$ cat src/rtl/microwave_sequencer_pkg.sv
// Shared encodings and BCD helpers for the microwave cooking-cycle controller.
package microwave_sequencer_pkg;

    localparam int BCD_W = 4;
    localparam logic [BCD_W-1:0] BCD_MAX_UNITS = 4'd9;
    localparam logic [BCD_W-1:0] BCD_MAX_TENS  = 4'd5;

    typedef logic [3:0] state_t;

    localparam state_t ST_IDLE  = 4'd0;
    localparam state_t ST_COOK  = 4'd2;
    localparam state_t ST_PAUSE = 4'd3;
    localparam state_t ST_DONE  = 4'd4;

    // m:ss where every digit is decimal and the seconds-tens digit stays below 6
    function automatic logic bcd_time_valid(input logic [3*BCD_W-1:0] t);
        return (t[2*BCD_W +: BCD_W] <= BCD_MAX_UNITS) &&
               (t[BCD_W   +: BCD_W] <= BCD_MAX_TENS)  &&
               (t[0       +: BCD_W] <= BCD_MAX_UNITS);
    endfunction

endpackage

$ cat src/rtl/microwave_sequencer_if.sv
// Front-panel bundle: time/power/door/confirm inputs, display and actuator outputs.
interface microwave_sequencer_if;
    import microwave_sequencer_pkg::*;

    logic [3*BCD_W-1:0] t;
    logic               conf;
    logic [BCD_W-1:0]   r;
    logic               porta;
    logic [BCD_W-1:0]   led1;
    logic [BCD_W-1:0]   led2;
    logic [BCD_W-1:0]   led3;
    logic [BCD_W-1:0]   led4;
    logic               luz;
    logic               motor;
    logic               aquec;
    logic               som;
    state_t             est;

    modport master (
        output t, conf, r, porta,
        input  led1, led2, led3, led4, luz, motor, aquec, som, est
    );

    modport slave (
        input  t, conf, r, porta,
        output led1, led2, led3, led4, luz, motor, aquec, som, est
    );

endinterface

$ cat src/rtl/microwave_sequencer_bcd_mmss_down.sv
// Loadable m:ss BCD down-counter; holds at 0:00 instead of wrapping.
module microwave_sequencer_bcd_mmss_down
    import microwave_sequencer_pkg::*;
(
    input  logic               clk,
    input  logic               rst_n,
    input  logic               load_i,
    input  logic [3*BCD_W-1:0] load_val_i,
    input  logic               dec_i,
    output logic [BCD_W-1:0]   min_o,
    output logic [BCD_W-1:0]   tens_o,
    output logic [BCD_W-1:0]   units_o,
    output logic               zero_o
);

    logic [BCD_W-1:0] min_q, min_d;
    logic [BCD_W-1:0] tens_q, tens_d;
    logic [BCD_W-1:0] units_q, units_d;
    logic             zero;

    assign zero = (min_q == '0) && (tens_q == '0) && (units_q == '0);

    always_comb begin
        min_d   = min_q;
        tens_d  = tens_q;
        units_d = units_q;
        if (load_i) begin
            {min_d, tens_d, units_d} = load_val_i;
        end else if (dec_i && !zero) begin
            if (units_q != '0) begin
                units_d = units_q - BCD_W'(1);
            end else begin
                units_d = BCD_MAX_UNITS;
                if (tens_q != '0) begin
                    tens_d = tens_q - BCD_W'(1);
                end else begin
                    tens_d = BCD_MAX_TENS;
                    min_d  = min_q - BCD_W'(1);
                end
            end
        end
    end

    always_ff @(posedge clk or negedge rst_n) begin
        if (!rst_n) begin
            min_q   <= '0;
            tens_q  <= '0;
            units_q <= '0;
        end else begin
            min_q   <= min_d;
            tens_q  <= tens_d;
            units_q <= units_d;
        end
    end

    assign min_o   = min_q;
    assign tens_o  = tens_q;
    assign units_o = units_q;
    assign zero_o  = zero;

endmodule

$ cat src/rtl/microwave_sequencer.sv
// Cooking-cycle controller: latches m:ss and power, counts down per second,
// enforces the door interlock and drives light, turntable, heater and buzzer.
//
//   state    | meaning
//   ---------+---------------------------------------------------------
//   ST_IDLE  | display tracks t/r, waiting for a valid confirm
//   ST_COOK  | counting down, motor and light on, heater duty-cycled
//   ST_PAUSE | door open or stopped; count, prescaler and window held
//   ST_DONE  | buzzer sounds for BEEP_SECS, then back to idle
module microwave_sequencer
    import microwave_sequencer_pkg::*;
#(
    parameter int TICKS_PER_SEC = 1000,
    parameter int BEEP_SECS     = 3,
    parameter int DUTY_WINDOW   = 10
) (
    input  logic                 clk,
    input  logic                 rst_n,
    microwave_sequencer_if.slave mw
);

    localparam int PRESC_W  = (TICKS_PER_SEC > 1) ? $clog2(TICKS_PER_SEC) : 1;
    localparam int BEEP_CYC = BEEP_SECS * TICKS_PER_SEC;
    localparam int BEEP_W   = (BEEP_CYC > 1) ? $clog2(BEEP_CYC + 1) : 1;

    localparam logic [PRESC_W-1:0] PRESC_LAST = PRESC_W'(TICKS_PER_SEC - 1);
    localparam logic [BEEP_W-1:0]  BEEP_LOAD  = BEEP_W'(BEEP_CYC - 1);
    localparam logic [3:0]         WIN_LAST   = 4'(DUTY_WINDOW - 1);
    localparam logic [BCD_W-1:0]   R_CONT     = 4'd10;

    logic conf_s1_q, conf_s2_q, conf_s3_q;
    logic door_s1_q, door_s2_q;

    state_t state_q, state_d;

    logic [PRESC_W-1:0] presc_q, presc_d;
    logic [3:0]         win_q, win_d;
    logic [BEEP_W-1:0]  beep_q, beep_d;
    logic [BCD_W-1:0]   rlat_q, rlat_d;

    logic luz_q, luz_d;
    logic motor_q, motor_d;
    logic aquec_q, aquec_d;
    logic som_q, som_d;

    logic [BCD_W-1:0] cnt_min, cnt_tens, cnt_units;
    logic             cnt_zero;

    logic conf_rise, door, t_ok, t_zero;
    logic cnt_last, wrap, final_tick, advance, sec_tick, cnt_load;

    assign conf_rise = conf_s2_q & ~conf_s3_q;
    assign door      = door_s2_q;
    assign t_zero    = (mw.t == '0);
    assign t_ok      = bcd_time_valid(mw.t) && !t_zero;

    assign cnt_last   = (cnt_min == '0) && (cnt_tens == '0) && (cnt_units == BCD_W'(1));
    assign wrap       = (presc_q == PRESC_LAST);
    // The last second completes even if the door opened on the same edge.
    assign final_tick = (state_q == ST_COOK) && wrap && cnt_last;
    assign advance    = (state_q == ST_COOK) && (!door || final_tick);
    assign sec_tick   = advance && wrap;

    // In idle the count register mirrors t, which doubles as the load on start
    // and as the clear on cancel (t is zero then).
    assign cnt_load = (state_q == ST_IDLE) || (state_d == ST_IDLE);

    microwave_sequencer_bcd_mmss_down u_count (
        .clk        (clk),
        .rst_n      (rst_n),
        .load_i     (cnt_load),
        .load_val_i (mw.t),
        .dec_i      (sec_tick),
        .min_o      (cnt_min),
        .tens_o     (cnt_tens),
        .units_o    (cnt_units),
        .zero_o     (cnt_zero)
    );

    always_ff @(posedge clk or negedge rst_n) begin
        if (!rst_n) begin
            conf_s1_q <= 1'b0;
            conf_s2_q <= 1'b0;
            conf_s3_q <= 1'b0;
            door_s1_q <= 1'b0;
            door_s2_q <= 1'b0;
        end else begin
            conf_s1_q <= mw.conf;
            conf_s2_q <= conf_s1_q;
            conf_s3_q <= conf_s2_q;
            door_s1_q <= mw.porta;
            door_s2_q <= door_s1_q;
        end
    end

    always_ff @(posedge clk or negedge rst_n) begin
        if (!rst_n) begin
            state_q <= ST_IDLE;
            luz_q   <= 1'b0;
            motor_q <= 1'b0;
            aquec_q <= 1'b0;
            som_q   <= 1'b0;
        end else begin
            state_q <= state_d;
            luz_q   <= luz_d;
            motor_q <= motor_d;
            aquec_q <= aquec_d;
            som_q   <= som_d;
        end
    end

    always_comb begin
        state_d = state_q;
        case (state_q)
            ST_IDLE: begin
                if (conf_rise && t_ok) begin
                    state_d = door ? ST_PAUSE : ST_COOK;
                end
            end
            ST_COOK: begin
                if (final_tick || cnt_zero) begin
                    state_d = ST_DONE;
                end else if (door) begin
                    state_d = ST_PAUSE;
                end
            end
            ST_PAUSE: begin
                if (conf_rise) begin
                    if (t_zero) begin
                        state_d = ST_IDLE;
                    end else if (!door) begin
                        state_d = ST_COOK;
                    end
                end
            end
            ST_DONE: begin
                if (door || (beep_q == '0)) begin
                    state_d = ST_IDLE;
                end
            end
            default: state_d = ST_IDLE;
        endcase
    end

    always_comb begin
        presc_d = presc_q;
        win_d   = win_q;
        beep_d  = '0;
        rlat_d  = cnt_load ? mw.r : rlat_q;

        if (state_q == ST_IDLE) begin
            presc_d = '0;
            win_d   = '0;
        end else begin
            if (advance) begin
                presc_d = wrap ? '0 : presc_q + PRESC_W'(1);
            end
            if (sec_tick) begin
                win_d = (win_q == WIN_LAST) ? 4'd0 : win_q + 4'd1;
            end
        end

        if (state_d == ST_DONE) begin
            beep_d = (state_q == ST_DONE) ? beep_q - BEEP_W'(1) : BEEP_LOAD;
        end
    end

    always_ff @(posedge clk or negedge rst_n) begin
        if (!rst_n) begin
            presc_q <= '0;
            win_q   <= '0;
            beep_q  <= '0;
            rlat_q  <= '0;
        end else begin
            presc_q <= presc_d;
            win_q   <= win_d;
            beep_q  <= beep_d;
            rlat_q  <= rlat_d;
        end
    end

    // Outputs are decoded from next-state values so they line up with est.
    always_comb begin
        luz_d   = (state_d == ST_COOK) || door || (state_d == ST_DONE);
        motor_d = (state_d == ST_COOK);
        aquec_d = (state_d == ST_COOK) && ((rlat_d >= R_CONT) || (win_d < rlat_d));
        som_d   = (state_d == ST_DONE);
    end

    assign mw.est   = state_q;
    assign mw.led1  = cnt_min;
    assign mw.led2  = cnt_tens;
    assign mw.led3  = cnt_units;
    assign mw.led4  = rlat_q;
    assign mw.luz   = luz_q;
    assign mw.motor = motor_q;
    assign mw.aquec = aquec_q;
    assign mw.som   = som_q;

endmodule

$ cat src/flat_wrapper.sv
// flat-port wrapper written by rule: the top's interface ports become plain ports
module microwave_sequencer_flat import microwave_sequencer_pkg::*;
#(
    parameter int TICKS_PER_SEC = 1000,
    parameter int BEEP_SECS     = 3,
    parameter int DUTY_WINDOW   = 10
)
  (clk, rst_n, mw_t, mw_conf, mw_r, mw_porta, mw_led1, mw_led2, mw_led3, mw_led4, mw_luz, mw_motor, mw_aquec, mw_som, mw_est);
  microwave_sequencer_if mw_i ();
  input  logic clk;
  input  logic rst_n;
  input wire logic [$bits(mw_i.t)-1:0] mw_t;
  input wire logic [$bits(mw_i.conf)-1:0] mw_conf;
  input wire logic [$bits(mw_i.r)-1:0] mw_r;
  input wire logic [$bits(mw_i.porta)-1:0] mw_porta;
  output wire logic [$bits(mw_i.led1)-1:0] mw_led1;
  output wire logic [$bits(mw_i.led2)-1:0] mw_led2;
  output wire logic [$bits(mw_i.led3)-1:0] mw_led3;
  output wire logic [$bits(mw_i.led4)-1:0] mw_led4;
  output wire logic [$bits(mw_i.luz)-1:0] mw_luz;
  output wire logic [$bits(mw_i.motor)-1:0] mw_motor;
  output wire logic [$bits(mw_i.aquec)-1:0] mw_aquec;
  output wire logic [$bits(mw_i.som)-1:0] mw_som;
  output wire logic [$bits(mw_i.est)-1:0] mw_est;
  assign mw_i.t = mw_t;
  assign mw_i.conf = mw_conf;
  assign mw_i.r = mw_r;
  assign mw_i.porta = mw_porta;
  assign mw_led1 = mw_i.led1;
  assign mw_led2 = mw_i.led2;
  assign mw_led3 = mw_i.led3;
  assign mw_led4 = mw_i.led4;
  assign mw_luz = mw_i.luz;
  assign mw_motor = mw_i.motor;
  assign mw_aquec = mw_i.aquec;
  assign mw_som = mw_i.som;
  assign mw_est = mw_i.est;
  microwave_sequencer #(.TICKS_PER_SEC(TICKS_PER_SEC), .BEEP_SECS(BEEP_SECS), .DUTY_WINDOW(DUTY_WINDOW)) u_core (.clk(clk), .rst_n(rst_n), .mw(mw_i));
endmodule
$ cat config.mk
export PLATFORM = ihp-sg13g2
export DESIGN_NAME = microwave_sequencer_flat
export DESIGN_NICKNAME = d
export VERILOG_FILES = /design/src/rtl/microwave_sequencer_pkg.sv /design/src/rtl/microwave_sequencer_if.sv /design/src/rtl/microwave_sequencer_bcd_mmss_down.sv /design/src/rtl/microwave_sequencer.sv /design/src/flat_wrapper.sv
export SDC_FILE = /design/constraint.sdc
export NUM_CORES = 1
export LEC_CHECK = 0
export ABC_AREA = 1
export BUFFER_PORTS_ARGS = -buffer_cell sg13g2_buf_2
export CORE_MARGIN = 20
export CORE_UTILIZATION = 57
export DETAILED_ROUTE_END_ITERATION = 10
export PLACE_DENSITY = 0.82
export SLEW_MARGIN = 30
export SYNTH_ARGS = -nofsm -noshare
export SYNTH_HDL_FRONTEND = slang
export SYNTH_SLANG_ARGS = --single-unit
$ cat constraint.sdc
create_clock -name clk -period 2 [get_ports clk]
set_clock_uncertainty 0.2 [all_clocks]
set_input_delay 0.3 -clock clk [delete_from_list [all_inputs] [get_ports clk]]
set_output_delay 0.3 -clock clk [all_outputs]
set_load 0.1 [all_outputs]
==> results.json, run 1 <==
{
  "outcome": "finished, final reports clean",
  "dp_hpwl_mm": 7.011,
  "placed_area_um2": 5592,
  "synth_xor_area_share_pct": 1.445,
  "num_vias": 2618,
  "cp_max_fo": 8,
  "synth-compound-area-share_pct": 11.81,
  "dieArea_um2": 17930,
  "fanout_violations": 0,
  "slew-limit-headroom_pct": 90.04,
  "min_from": "u_core.conf_s1_q$_DFF_PN0_",
  "netlist.area_leader.share_pct": 51.68,
  "avgSynthCellArea_um2": 14.27,
  "stdcell_area_um2": 6125,
  "insertion_delay_ns": 0.23,
  "reg2regPathDepth": 15,
  "reg2reg_from": "u_core.u_count.tens_o[0]$_DFFE_PN0P_",
  "fillers": 394,
  "die_y_um": 133.9,
  "routed_wl_mm": 9.483,
  "netlist_top_cells_area": "dfrbpq_1 52%, nand2_1 8.1%, nor2_1 6.8%, inv_1 6.4%, a21oi_1 5.4%",
  "grt_max_degree": 9,
  "crit_type": "flop to flop",
  "dr.pass1.iters": 4,
  "grt_pass1_wl_mm": 14.13,
  "synth_top_area_cell": "dfrbpq_1",
  "io_pins": 44,
  "core_um2": 8491,
  "setup.worst_path.start_class": "flop",
  "syn_area_um2": 5024,
  "hold_end": "u_core.conf_s2_q$_DFF_PN0_",
  "ys_seq_area_share_pct": 51.68,
  "cts_tree": "built",
  "synth_common_cells": "59 x inv_1, 56 x nand2_1, 53 x dfrbpq_1",
  "finalSetupViolations": 0,
  "finalWeightedCongestion": 0.4836,
  "tap_cells": 0,
  "powerDensity_nw_per_um2": 622.1,
  "min_path_cells": 0,
  "grt_pass1_vias": 2403,
  "register_area_um2": 2624,
  "period_share_pct": 99.11,
  "wl_metal2_mm": 5.410,
  "tightest_slew_ns": 0.2498,
  "portBuffers": 42,
  "irDropWorstVdd_uv": 9871,
  "clkSinkCount": 53,
  "worstHoldPathType": "flop to flop",
  "die_w_um": 133.9,
  "netlist_instances": 352,
  "wl_metal4_um": 406,
  "synth-seq-cells": 53,
  "synth_ff_type": "dfrbpq_1",
  "antenna_found_initial": 0,
  "dr_wl_metal3_mm": 3.666,
  "yosysMostFrequentCell": "inv_1",
  "final_hold_viol_count": 0,
  "crit_path_end_kind": "flop",
  "cts.htree.levels": 3,
  "cts_buffers": 9,
  "yosys_warnings": 1,
  "initial_core_util_pct": 59.17,
  "multiInputGateArea_um2": 2085,
  "fin_crit_ns": 1.982,
  "ant_nets": 0,
  "required_ns": 1.90,
  "slew_violations": 0,
  "rsz0062_at_grt": "yes",
  "drc": 0,
  "whs_ns": 0.001026,
  "synth_nets": 372,
  "r2r-end": "u_core.u_count.min_o[1]$_DFFE_PN0P_",
  "synth_mux_area_share_pct": 0,
  "yosysUniqueCellTypes": 29,
  "clk_pin_slew_ns": 0.05,
  "final_nets": 484,
  "clk_path_buf_depth": 2,
  "via_per_inst": 5.582,
  "rows": 24,
  "utilization_pct": 72.14,
  "cts_root_buf": "buf_4",
  "grt_use_total_pct": 7.013,
  "synth_comb_area_leader": "simple AND/OR/NAND/NOR gates",
  "timing.fmax_mhz": 504.5,
  "fin_tns_setup_ns": 0,
  "drive_gt1_share_pct": 19.83,
  "max_cap_viol_count": 0,
  "synthSimpleGateAreaFrac_pct": 27.77,
  "grt-ovfl-total": 0,
  "power.total_mw": 3.811,
  "r2r_setup_slack_ns": 0.02,
  "area_growth_pct": 21.92,
  "leakage_nw": 184.1,
  "arrival_ns": 1.89,
  "diodes": 0,
  "first_iter_violations": 159,
  "wl_per_cell_um": 20.22
}
[placed cells by master (no fill, tap or decap), drive strengths merged, types with 3 or more instances in the layout]
master       instances
nand2b               5
nand4                3
buf                115
nor2                54
xnor2                5
nand3               22
nand2               59
a22oi                4
nor2b                8
nand3b               3
a21oi               31
inv                 63
dfrbpq              53
o21ai               23
dlygate4sd3          3
nor3                 7
[worst max path at each step]
| stage | startpoint | to | slack, ns | cells past startpoint |
|---|---|---|---|---|
| 6_report | u_core.u_count.tens_o[0]$_DFFE_PN0P_ | u_core.u_count.min_o[1]$_DFFE_PN0P_ | 0.02 | 15 |
| 4_1_cts | u_core.u_count.min_o[1]$_DFFE_PN0P_ | u_core.u_count.min_o[1]$_DFFE_PN0P_ | 0.06 | 14 |
| 3_3_place_gp | mw_t[11] | u_core.mw.aquec$_DFF_PN0_ | 0.09 | 18 |
| 2_1_floorplan | u_core.u_count.tens_o[1]$_DFFE_PN0P_ | u_core.u_count.min_o[1]$_DFFE_PN0P_ | -0.002 | 15 |
| 3_5_place_dp | mw_t[1] | u_core.u_count.min_o[1]$_DFFE_PN0P_ | 0.002 | 15 |
| 5_1_grt | u_core.u_count.tens_o[0]$_DFFE_PN0P_ | u_core.u_count.min_o[1]$_DFFE_PN0P_ | -0.14 | 16 |
[routing by layer]
metal / up-vias / share of wire, % / track usage [%]
Metal4: 0 / 4.3 / 0
Metal5: - / 0 / 0
Metal3: 75 / 39 / 9.826
Metal1: 1387 / - / -
Metal2: 1156 / 57 / 19.51
[state kept, by name, indices dropped and copies added (netlist names)]
signal                  count
u_core.beep_q              12
u_core.conf_s1_q            1
u_core.conf_s2_q            1
u_core.conf_s3_q            1
u_core.door                 1
u_core.door_s1_q            1
u_core.mw.aquec             1
u_core.mw.est               2
u_core.mw.led4              4
u_core.mw.luz               1
u_core.mw.motor             1
u_core.mw.som               1
u_core.presc_q             10
u_core.u_count.min_o        4
u_core.u_count.tens_o       4
u_core.u_count.units_o      4
u_core.win_q                4
[through the flow]
stage / cells / setup slack [ns]
after floorplan: 352 / -0.001764
after global placement: 416 / 0.09381
after detailed placement: 416 / 0.001931
after CTS: 435 / 0.05956
after global routing: 469 / -0.1404
final: 469 / 0.01785
[final cells by class]
class	instances	share of cell area, %
Sequential cell	53	42.83
Tie cell	1	0.1185
Inverter	60	5.391
Multi-Input combinational cell	234	34.03
Clock inverter	3	0.2666
Clock buffer	13	2.607
Timing Repair Buffer	105	14.75
[cell families (layout without fill, tap and decap cells)]
logic type / count (synthesis) / count (layout)
AO/OA/AOI/OAI: 62 / 62
XOR/XNOR: 5 / 5
buffers and inverters: 64 / 181
flip-flops: 53 / 53
other: 1 / 1
AND/OR/NAND/NOR: 167 / 167
[where the power goes]
group | internal (mW) | switching, mW | total, mW
Clock | 0.193 | 0.225 | 0.418
Combinational | 0.441 | 1.13 | 1.57
Sequential | 1.71 | 0.110 | 1.82
[critical path, cell delays in order (launching register included)]
cell and delay [ns]:
dfrbpq_2 0.22, nor2_2 0.07, nand3_1 0.13, nor2_2 0.11, nand3_1 0.12, buf_1 0.10, nand2_2 0.05, nand2_2 0.08
nor4_2 0.16, and2_2 0.16, nor2_2 0.04, nor2_2 0.07, inv_2 0.05, a21oi_2 0.14, nand3_1 0.11, o21ai_1 0.05
[what timing repair did]
item	4_1_cts	5_1_grt
hold endpoints to repair	3	0
endpoints found under the setup margin	0	11
hold buffers	3	0
resized for setup	0	12
setup buffers	0	35
Power figures use the tool's default switching activity.
==> run 2, diff against run 1 <==
Settings changed: CORE_MARGIN 20 to 25.
==> run 2 against run 1 <==
The run now ends with negative hold slack unresolved. Total power is 1.9% lower. Critical path depth did not move. Flip-flop and latch count unchanged. Via count shrank 4.4%. Combinational power is 4% lower. Global-route usage is 0.53 points lower.
==> results.json, run 2 (synthesized netlist as in run 1, its figures left out) <==
{
  "grt-ovfl-total": 0,
  "via_per_inst": 5.564,
  "rows": 24,
  "cts_tree": "built",
  "mostFrequentLayoutCell": "inv_1",
  "r2r_setup_slack_ns": 0.10,
  "crit_top_cell": "nor2_2",
  "crit_path_end_kind": "flop",
  "path_cells": "nor2_2 -> nand3_1 -> nor2_2 -> nand3_1 -> nand2_2 -> nand2_2 -> nor4_2 -> and2_2 -> nor2_2 -> nor2_2 -> inv_2 -> a21oi_2 -> buf_8 -> nand2_1 -> o21ai_1",
  "slew_violations": 0,
  "crit_type": "flop to flop",
  "irDropWorstVdd_uv": 9990,
  "grt_max_degree": 9,
  "initial_core_util_pct": 59.47,
  "dr.pass1.iters": 4,
  "wl_metal4_um": 314,
  "violations": "negative hold slack",
  "io_pins": 44,
  "clk_path_buf_depth": 2,
  "dr_wl_metal3_mm": 3.684,
  "die_w_um": 143.9,
  "wl_metal2_mm": 5.386,
  "final_hold_viol_count": 1,
  "instances_no_fill": 450,
  "wl_per_cell_um": 20.87,
  "reg_top3": "u_core.beep_q x12, u_core.presc_q x10",
  "period_share_pct": 94.85,
  "fanout_violations": 0,
  "antenna_found_initial": 0,
  "insertion_delay_ns": 0.23,
  "first_iter_violations": 232,
  "timing.fmax_mhz": 527.2,
  "core_um2": 8448,
  "drc": 0,
  "largest-register": "u_core.beep_q",
  "whs_ns": -0.0005832,
  "dp_cells": 420,
  "dieArea_um2": 20700,
  "leakage_nw": 188.0,
  "num_vias": 2504,
  "ant_nets": 0,
  "portBuffers": 42,
  "rsz0062_at_grt": "yes",
  "setup.worst_path.start_class": "flop",
  "final_cell_mix": "62 x inv_1, 53 x nand2_1, 46 x nor2_1, 46 x buf_2, 41 x buf_1",
  "grt_pass1_wl_mm": 15.00,
  "fin_tns_setup_ns": 0,
  "clk_pin_slew_ns": 0.05,
  "drive_gt1_share_pct": 21.11,
  "powerDensity_nw_per_um2": 625.8,
  "dp_worst_setup_slack_ns": 0.009020,
  "cts.htree.levels": 3,
  "tap_cells": 0,
  "fin_crit_ns": 1.897,
  "tightest_slew_ns": 0.2502,
  "finalSetupViolations": 0,
  "slew-limit-headroom_pct": 90.02,
  "outcome": "complete, but fails checks",
  "worstHoldPathType": "flop to flop",
  "clkSinkCount": 53,
  "cts_root_buf": "buf_4",
  "largest_reg_flops": 12,
  "cp_max_fo": 6,
  "final_nets": 465,
  "finalWeightedCongestion": 0.4779,
  "area_growth_pct": 18.89,
  "arrival_ns": 1.80,
  "die_y_um": 143.9,
  "max_cap_viol_count": 0,
  "diodes": 0,
  "grt_use_total_pct": 6.483,
  "dp_hpwl_mm": 7.471,
  "routed_wl_mm": 9.390,
  "grt_pass1_vias": 2508,
  "worst_slack_ns": 0.1031,
  "crit_path_max_incr_delay_ns": 0.21,
  "cts_buffers": 9,
  "slowest_stage": "dfrbpq_2",
  "required_ns": 1.90
}
## run 2: changes by cell type in the layout (fill, tap and decap cells not counted), sizes merged
cell         change
dlygate4sd3      -1
buf             -18
## run 2: final timing paths
kind                            cells after the start                                   to                                 start
worst min register to register                      0           u_core.conf_s2_q$_DFF_PN0_            u_core.conf_s1_q$_DFF_PN0_
min in group asynchronous                           1           u_core.conf_s3_q$_DFF_PN0_                                 rst_n
worst min-delay path                                0           u_core.conf_s2_q$_DFF_PN0_            u_core.conf_s1_q$_DFF_PN0_
worst max-delay path                               15  u_core.u_count.min_o[2]$_DFFE_PN0P_  u_core.u_count.tens_o[0]$_DFFE_PN0P_
max in group asynchronous                           3        u_core.presc_q[2]$_DFFE_PN0P_                                 rst_n
worst max register to register                     15  u_core.u_count.min_o[2]$_DFFE_PN0P_  u_core.u_count.tens_o[0]$_DFFE_PN0P_
## run 2: routing by layer
metal	global-route usage (%)	part of all wire [%]
Metal2	18.22	57
Metal3	8.864	39
Metal4	0	3.3
Metal5	0	0.032
## run 2: area by class of cell
class	instances	area, um^2
clock buffers	13	159.7
flip-flops and latches	53	2624
fillers	406	2475
tie cells	1	7.258
inverters	60	328.4
multi-input cells	234	2096
repair buffers	86	742.1
clock inverters	3	16.33
## run 2: what timing repair did
item,4_1_cts,5_1_grt
hold buffers,2,0
gates resized for setup,0,12
setup buffers,0,12
setup endpoints to repair,0,11
endpoints found under the hold margin,2,0
## run 2: worst max-delay path, delay by kind of cell, from the launching register on
kind | cells | cell delay, ns
and+or+nand+nor | 11 | 1.08
DFF | 1 | 0.21
AOI/OAI and AO/OA | 2 | 0.14
buffers and inverters | 2 | 0.16
## run 2: power breakdown
part / switching (mW) / total [mW] / internal (mW)
combinational: 1.10 / 1.50 / 0.394
sequential: 0.113 / 1.82 / 1.71
clock: 0.229 / 0.422 / 0.193
## run 2: metrics by stage
step	area, um^2	util (%)	power (mW)	hold slack (ns)
after global routing	5973	70.70	3.912	0.005126
after floorplan	5051	-	2.884	-0.01642
after detailed placement	5619	66.52	3.248	-0.01229
after CTS	5828	68.99	3.667	0.001899
after global placement	5619	66.52	3.222	-0.01557
final	5973	70.70	3.738	-0.0005832
==> run 3, diff against run 2 <==
Settings changed: GPL_TIMING_DRIVEN from default to 0.
==> run 3 against run 2 <==
The flow finishes with violations (negative setup slack). Combinational power up 19%. Core utilization rose by 5.0 points. Non-clock buffer count increased by 23. Sequential power is essentially flat. Flip-flop and latch count unchanged. Sequential share of layout area shrank 2.9 points. Total power grew 7.9%. Final area is 7.0% higher. Register-to-register slack lost 0.13 ns. Final cell count rose by 5.1%. Highest routed layer is now Metal4.
==> results.json, run 3 (synthesized netlist as in run 1, its figures left out) <==
{
  "diodes": 0,
  "cp_max_fo": 4,
  "top_usage_layer": "Metal2",
  "finalSetupViolations": 5,
  "crit_path_end_kind": "flop",
  "die_y_um": 143.9,
  "multiInputGateArea_um2": 2174,
  "die_w_um": 143.9,
  "reg_top3": "u_core.beep_q x12, u_core.presc_q x10",
  "clk_path_buf_depth": 2,
  "slew-limit-headroom_pct": 89.10,
  "final_hold_viol_count": 0,
  "grt_max_degree": 9,
  "period_share_pct": 101.4,
  "slew_violations": 0,
  "fillers": 365,
  "arrival_ns": 1.95,
  "num_vias": 2705,
  "clkSinkCount": 53,
  "setup.worst_path.start_class": "flop",
  "tap_cells": 0,
  "via_per_inst": 5.719,
  "leakage_nw": 172.7,
  "dp_cells": 409,
  "crit_path_max_incr_delay_ns": 0.22,
  "mostFrequentLayoutCell": "inv_1",
  "ant_nets": 0,
  "fin_crit_ns": 2.029,
  "power.total_mw": 4.034,
  "grt-ovfl-total": 0,
  "violations": "negative setup slack",
  "first_iter_violations": 209,
  "wl_per_cell_um": 22.19,
  "dieArea_um2": 20700,
  "finalWeightedCongestion": 0.4768,
  "reg2reg_from": "u_core.presc_q[0]$_DFFE_PN0P_",
  "portBuffers": 42,
  "antenna_found_initial": 0,
  "min_path_cells": 0,
  "clk_pin_slew_ns": 0.05,
  "hold_end": "u_core.conf_s2_q$_DFF_PN0_",
  "rsz0062_at_grt": "yes",
  "io_pins": 44,
  "tightest_slew_ns": 0.2732,
  "drive_gt1_share_pct": 26.00,
  "powerDensity_nw_per_um2": 631.1,
  "grt_use_total_pct": 6.926,
  "grtUsagemetal3_pct": 9.371,
  "reg2regPathDepth": 19,
  "min_from": "u_core.conf_s1_q$_DFF_PN0_",
  "largest_reg_flops": 12,
  "required_ns": 1.92,
  "final_cell_mix": "60 x inv_1, 58 x buf_1, 45 x nand2_1, 44 x buf_2, 38 x dfrbpq_1",
  "grt_pass1_vias": 2549,
  "area_growth_pct": 27.23,
  "grt_pass1_wl_mm": 15.82,
  "dr.pass1.iters": 4,
  "insertion_delay_ns": 0.24,
  "worst-path-buf-inv": 3,
  "final_nets": 488,
  "r2r_setup_slack_ns": -0.03,
  "cts_buffers": 9,
  "largest-register": "u_core.beep_q",
  "timing.fmax_mhz": 492.9,
  "slowest_stage": "dfrbpq_1",
  "max_cap_viol_count": 0,
  "worst_slack_ns": -0.02863,
  "path_cells": "nand2_1 -> nor2_2 -> nor2b_2 -> nand3_1 -> nand2_1 -> nor2b_1 -> nor2_2 -> nand3_1 -> nand2_2 -> buf_8 -> buf_1 -> buf_8 -> nand2_2 -> nand2_2 -> nor2_2 -> nor2_2 -> nand2_1 -> nand2_1 -> a21oi_1",
  "metal4_usage_pct": 0.2289,
  "worstHoldPathType": "flop to flop",
  "grt_use_metal2_pct": 19.36,
  "drc": 0,
  "routed_wl_mm": 10.50,
  "initial_core_util_pct": 59.47,
  "r2r-end": "u_core.mw.aquec$_DFF_PN0_",
  "fanout_violations": 0,
  "irDropWorstVdd_uv": 6790,
  "outcome": "complete, but fails checks",
  "dp_hpwl_mm": 7.240,
  "rows": 24,
  "startpoint": "u_core.presc_q[0]$_DFFE_PN0P_",
  "crit_family": "simple AND/OR/NAND/NOR gates",
  "crit_type": "flop to flop",
  "core_um2": 8448,
  "cts_root_buf": "buf_4",
  "instances_no_fill": 473,
  "register_area_um2": 2624,
  "cts_tree": "built",
  "cts.htree.levels": 3
}
-- run 3: worst max path at each step --
stage | end | slack, ns | depth (start not counted)
finish | u_core.mw.aquec$_DFF_PN0_ | -0.03 | 19
global placement | u_core.u_count.min_o[1]$_DFFE_PN0P_ | -0.28 | 15
detailed placement | u_core.u_count.min_o[1]$_DFFE_PN0P_ | -0.52 | 16
global route | u_core.mw.aquec$_DFF_PN0_ | -0.17 | 19
CTS | u_core.mw.aquec$_DFF_PN0_ | 0.009 | 18
floorplan | u_core.u_count.min_o[1]$_DFFE_PN0P_ | -0.002 | 15
-- run 3: report_power, final --
group          total (mW)  internal (mW)  switching [mW]
Combinational        1.79          0.580            1.21
Clock               0.438          0.193           0.244
Sequential           1.81           1.71           0.103
-- run 3: metal layers --
layer	part of all wire, %	routed length [um]
Metal2	57	5934
Metal3	38	4006
Metal4	5.3	555
Metal5	0	0
-- run 3: what timing repair did --
item,4_1_cts,5_1_grt
setup buffers,36,13
hold buffers,2,0
resized for setup,20,32
pin swaps,13,22
endpoints found under the hold margin,2,0
endpoints found under the setup margin,13,10
-- run 3: stage by stage --
stage	util [%]	hold WS [ns]	TNS, ns	setup slack [ns]	instance area (um^2)
finish	75.67	0.00007630	-0.04609	-0.02863	6392
global route	75.67	0.007119	-1.019	-0.1686	6392
CTS	72.23	0.002837	0	0.009332	6102
detailed placement	65.59	-0.01379	-4.895	-0.5184	5541
global placement	64.30	-0.01606	-2.547	-0.2798	5432
floorplan	-	-0.01642	-0.001764	-0.001764	5051
-- run 3: area by class of cell --
type,count,area share (%)
buffer,4,0.9651
clock buffer,13,2.498
clock inverter,3,0.2555
inverter,60,5.194
multi-input combinational,234,34.01
sequential,53,41.04
tie,1,0.1135
timing repair buffer,105,15.92
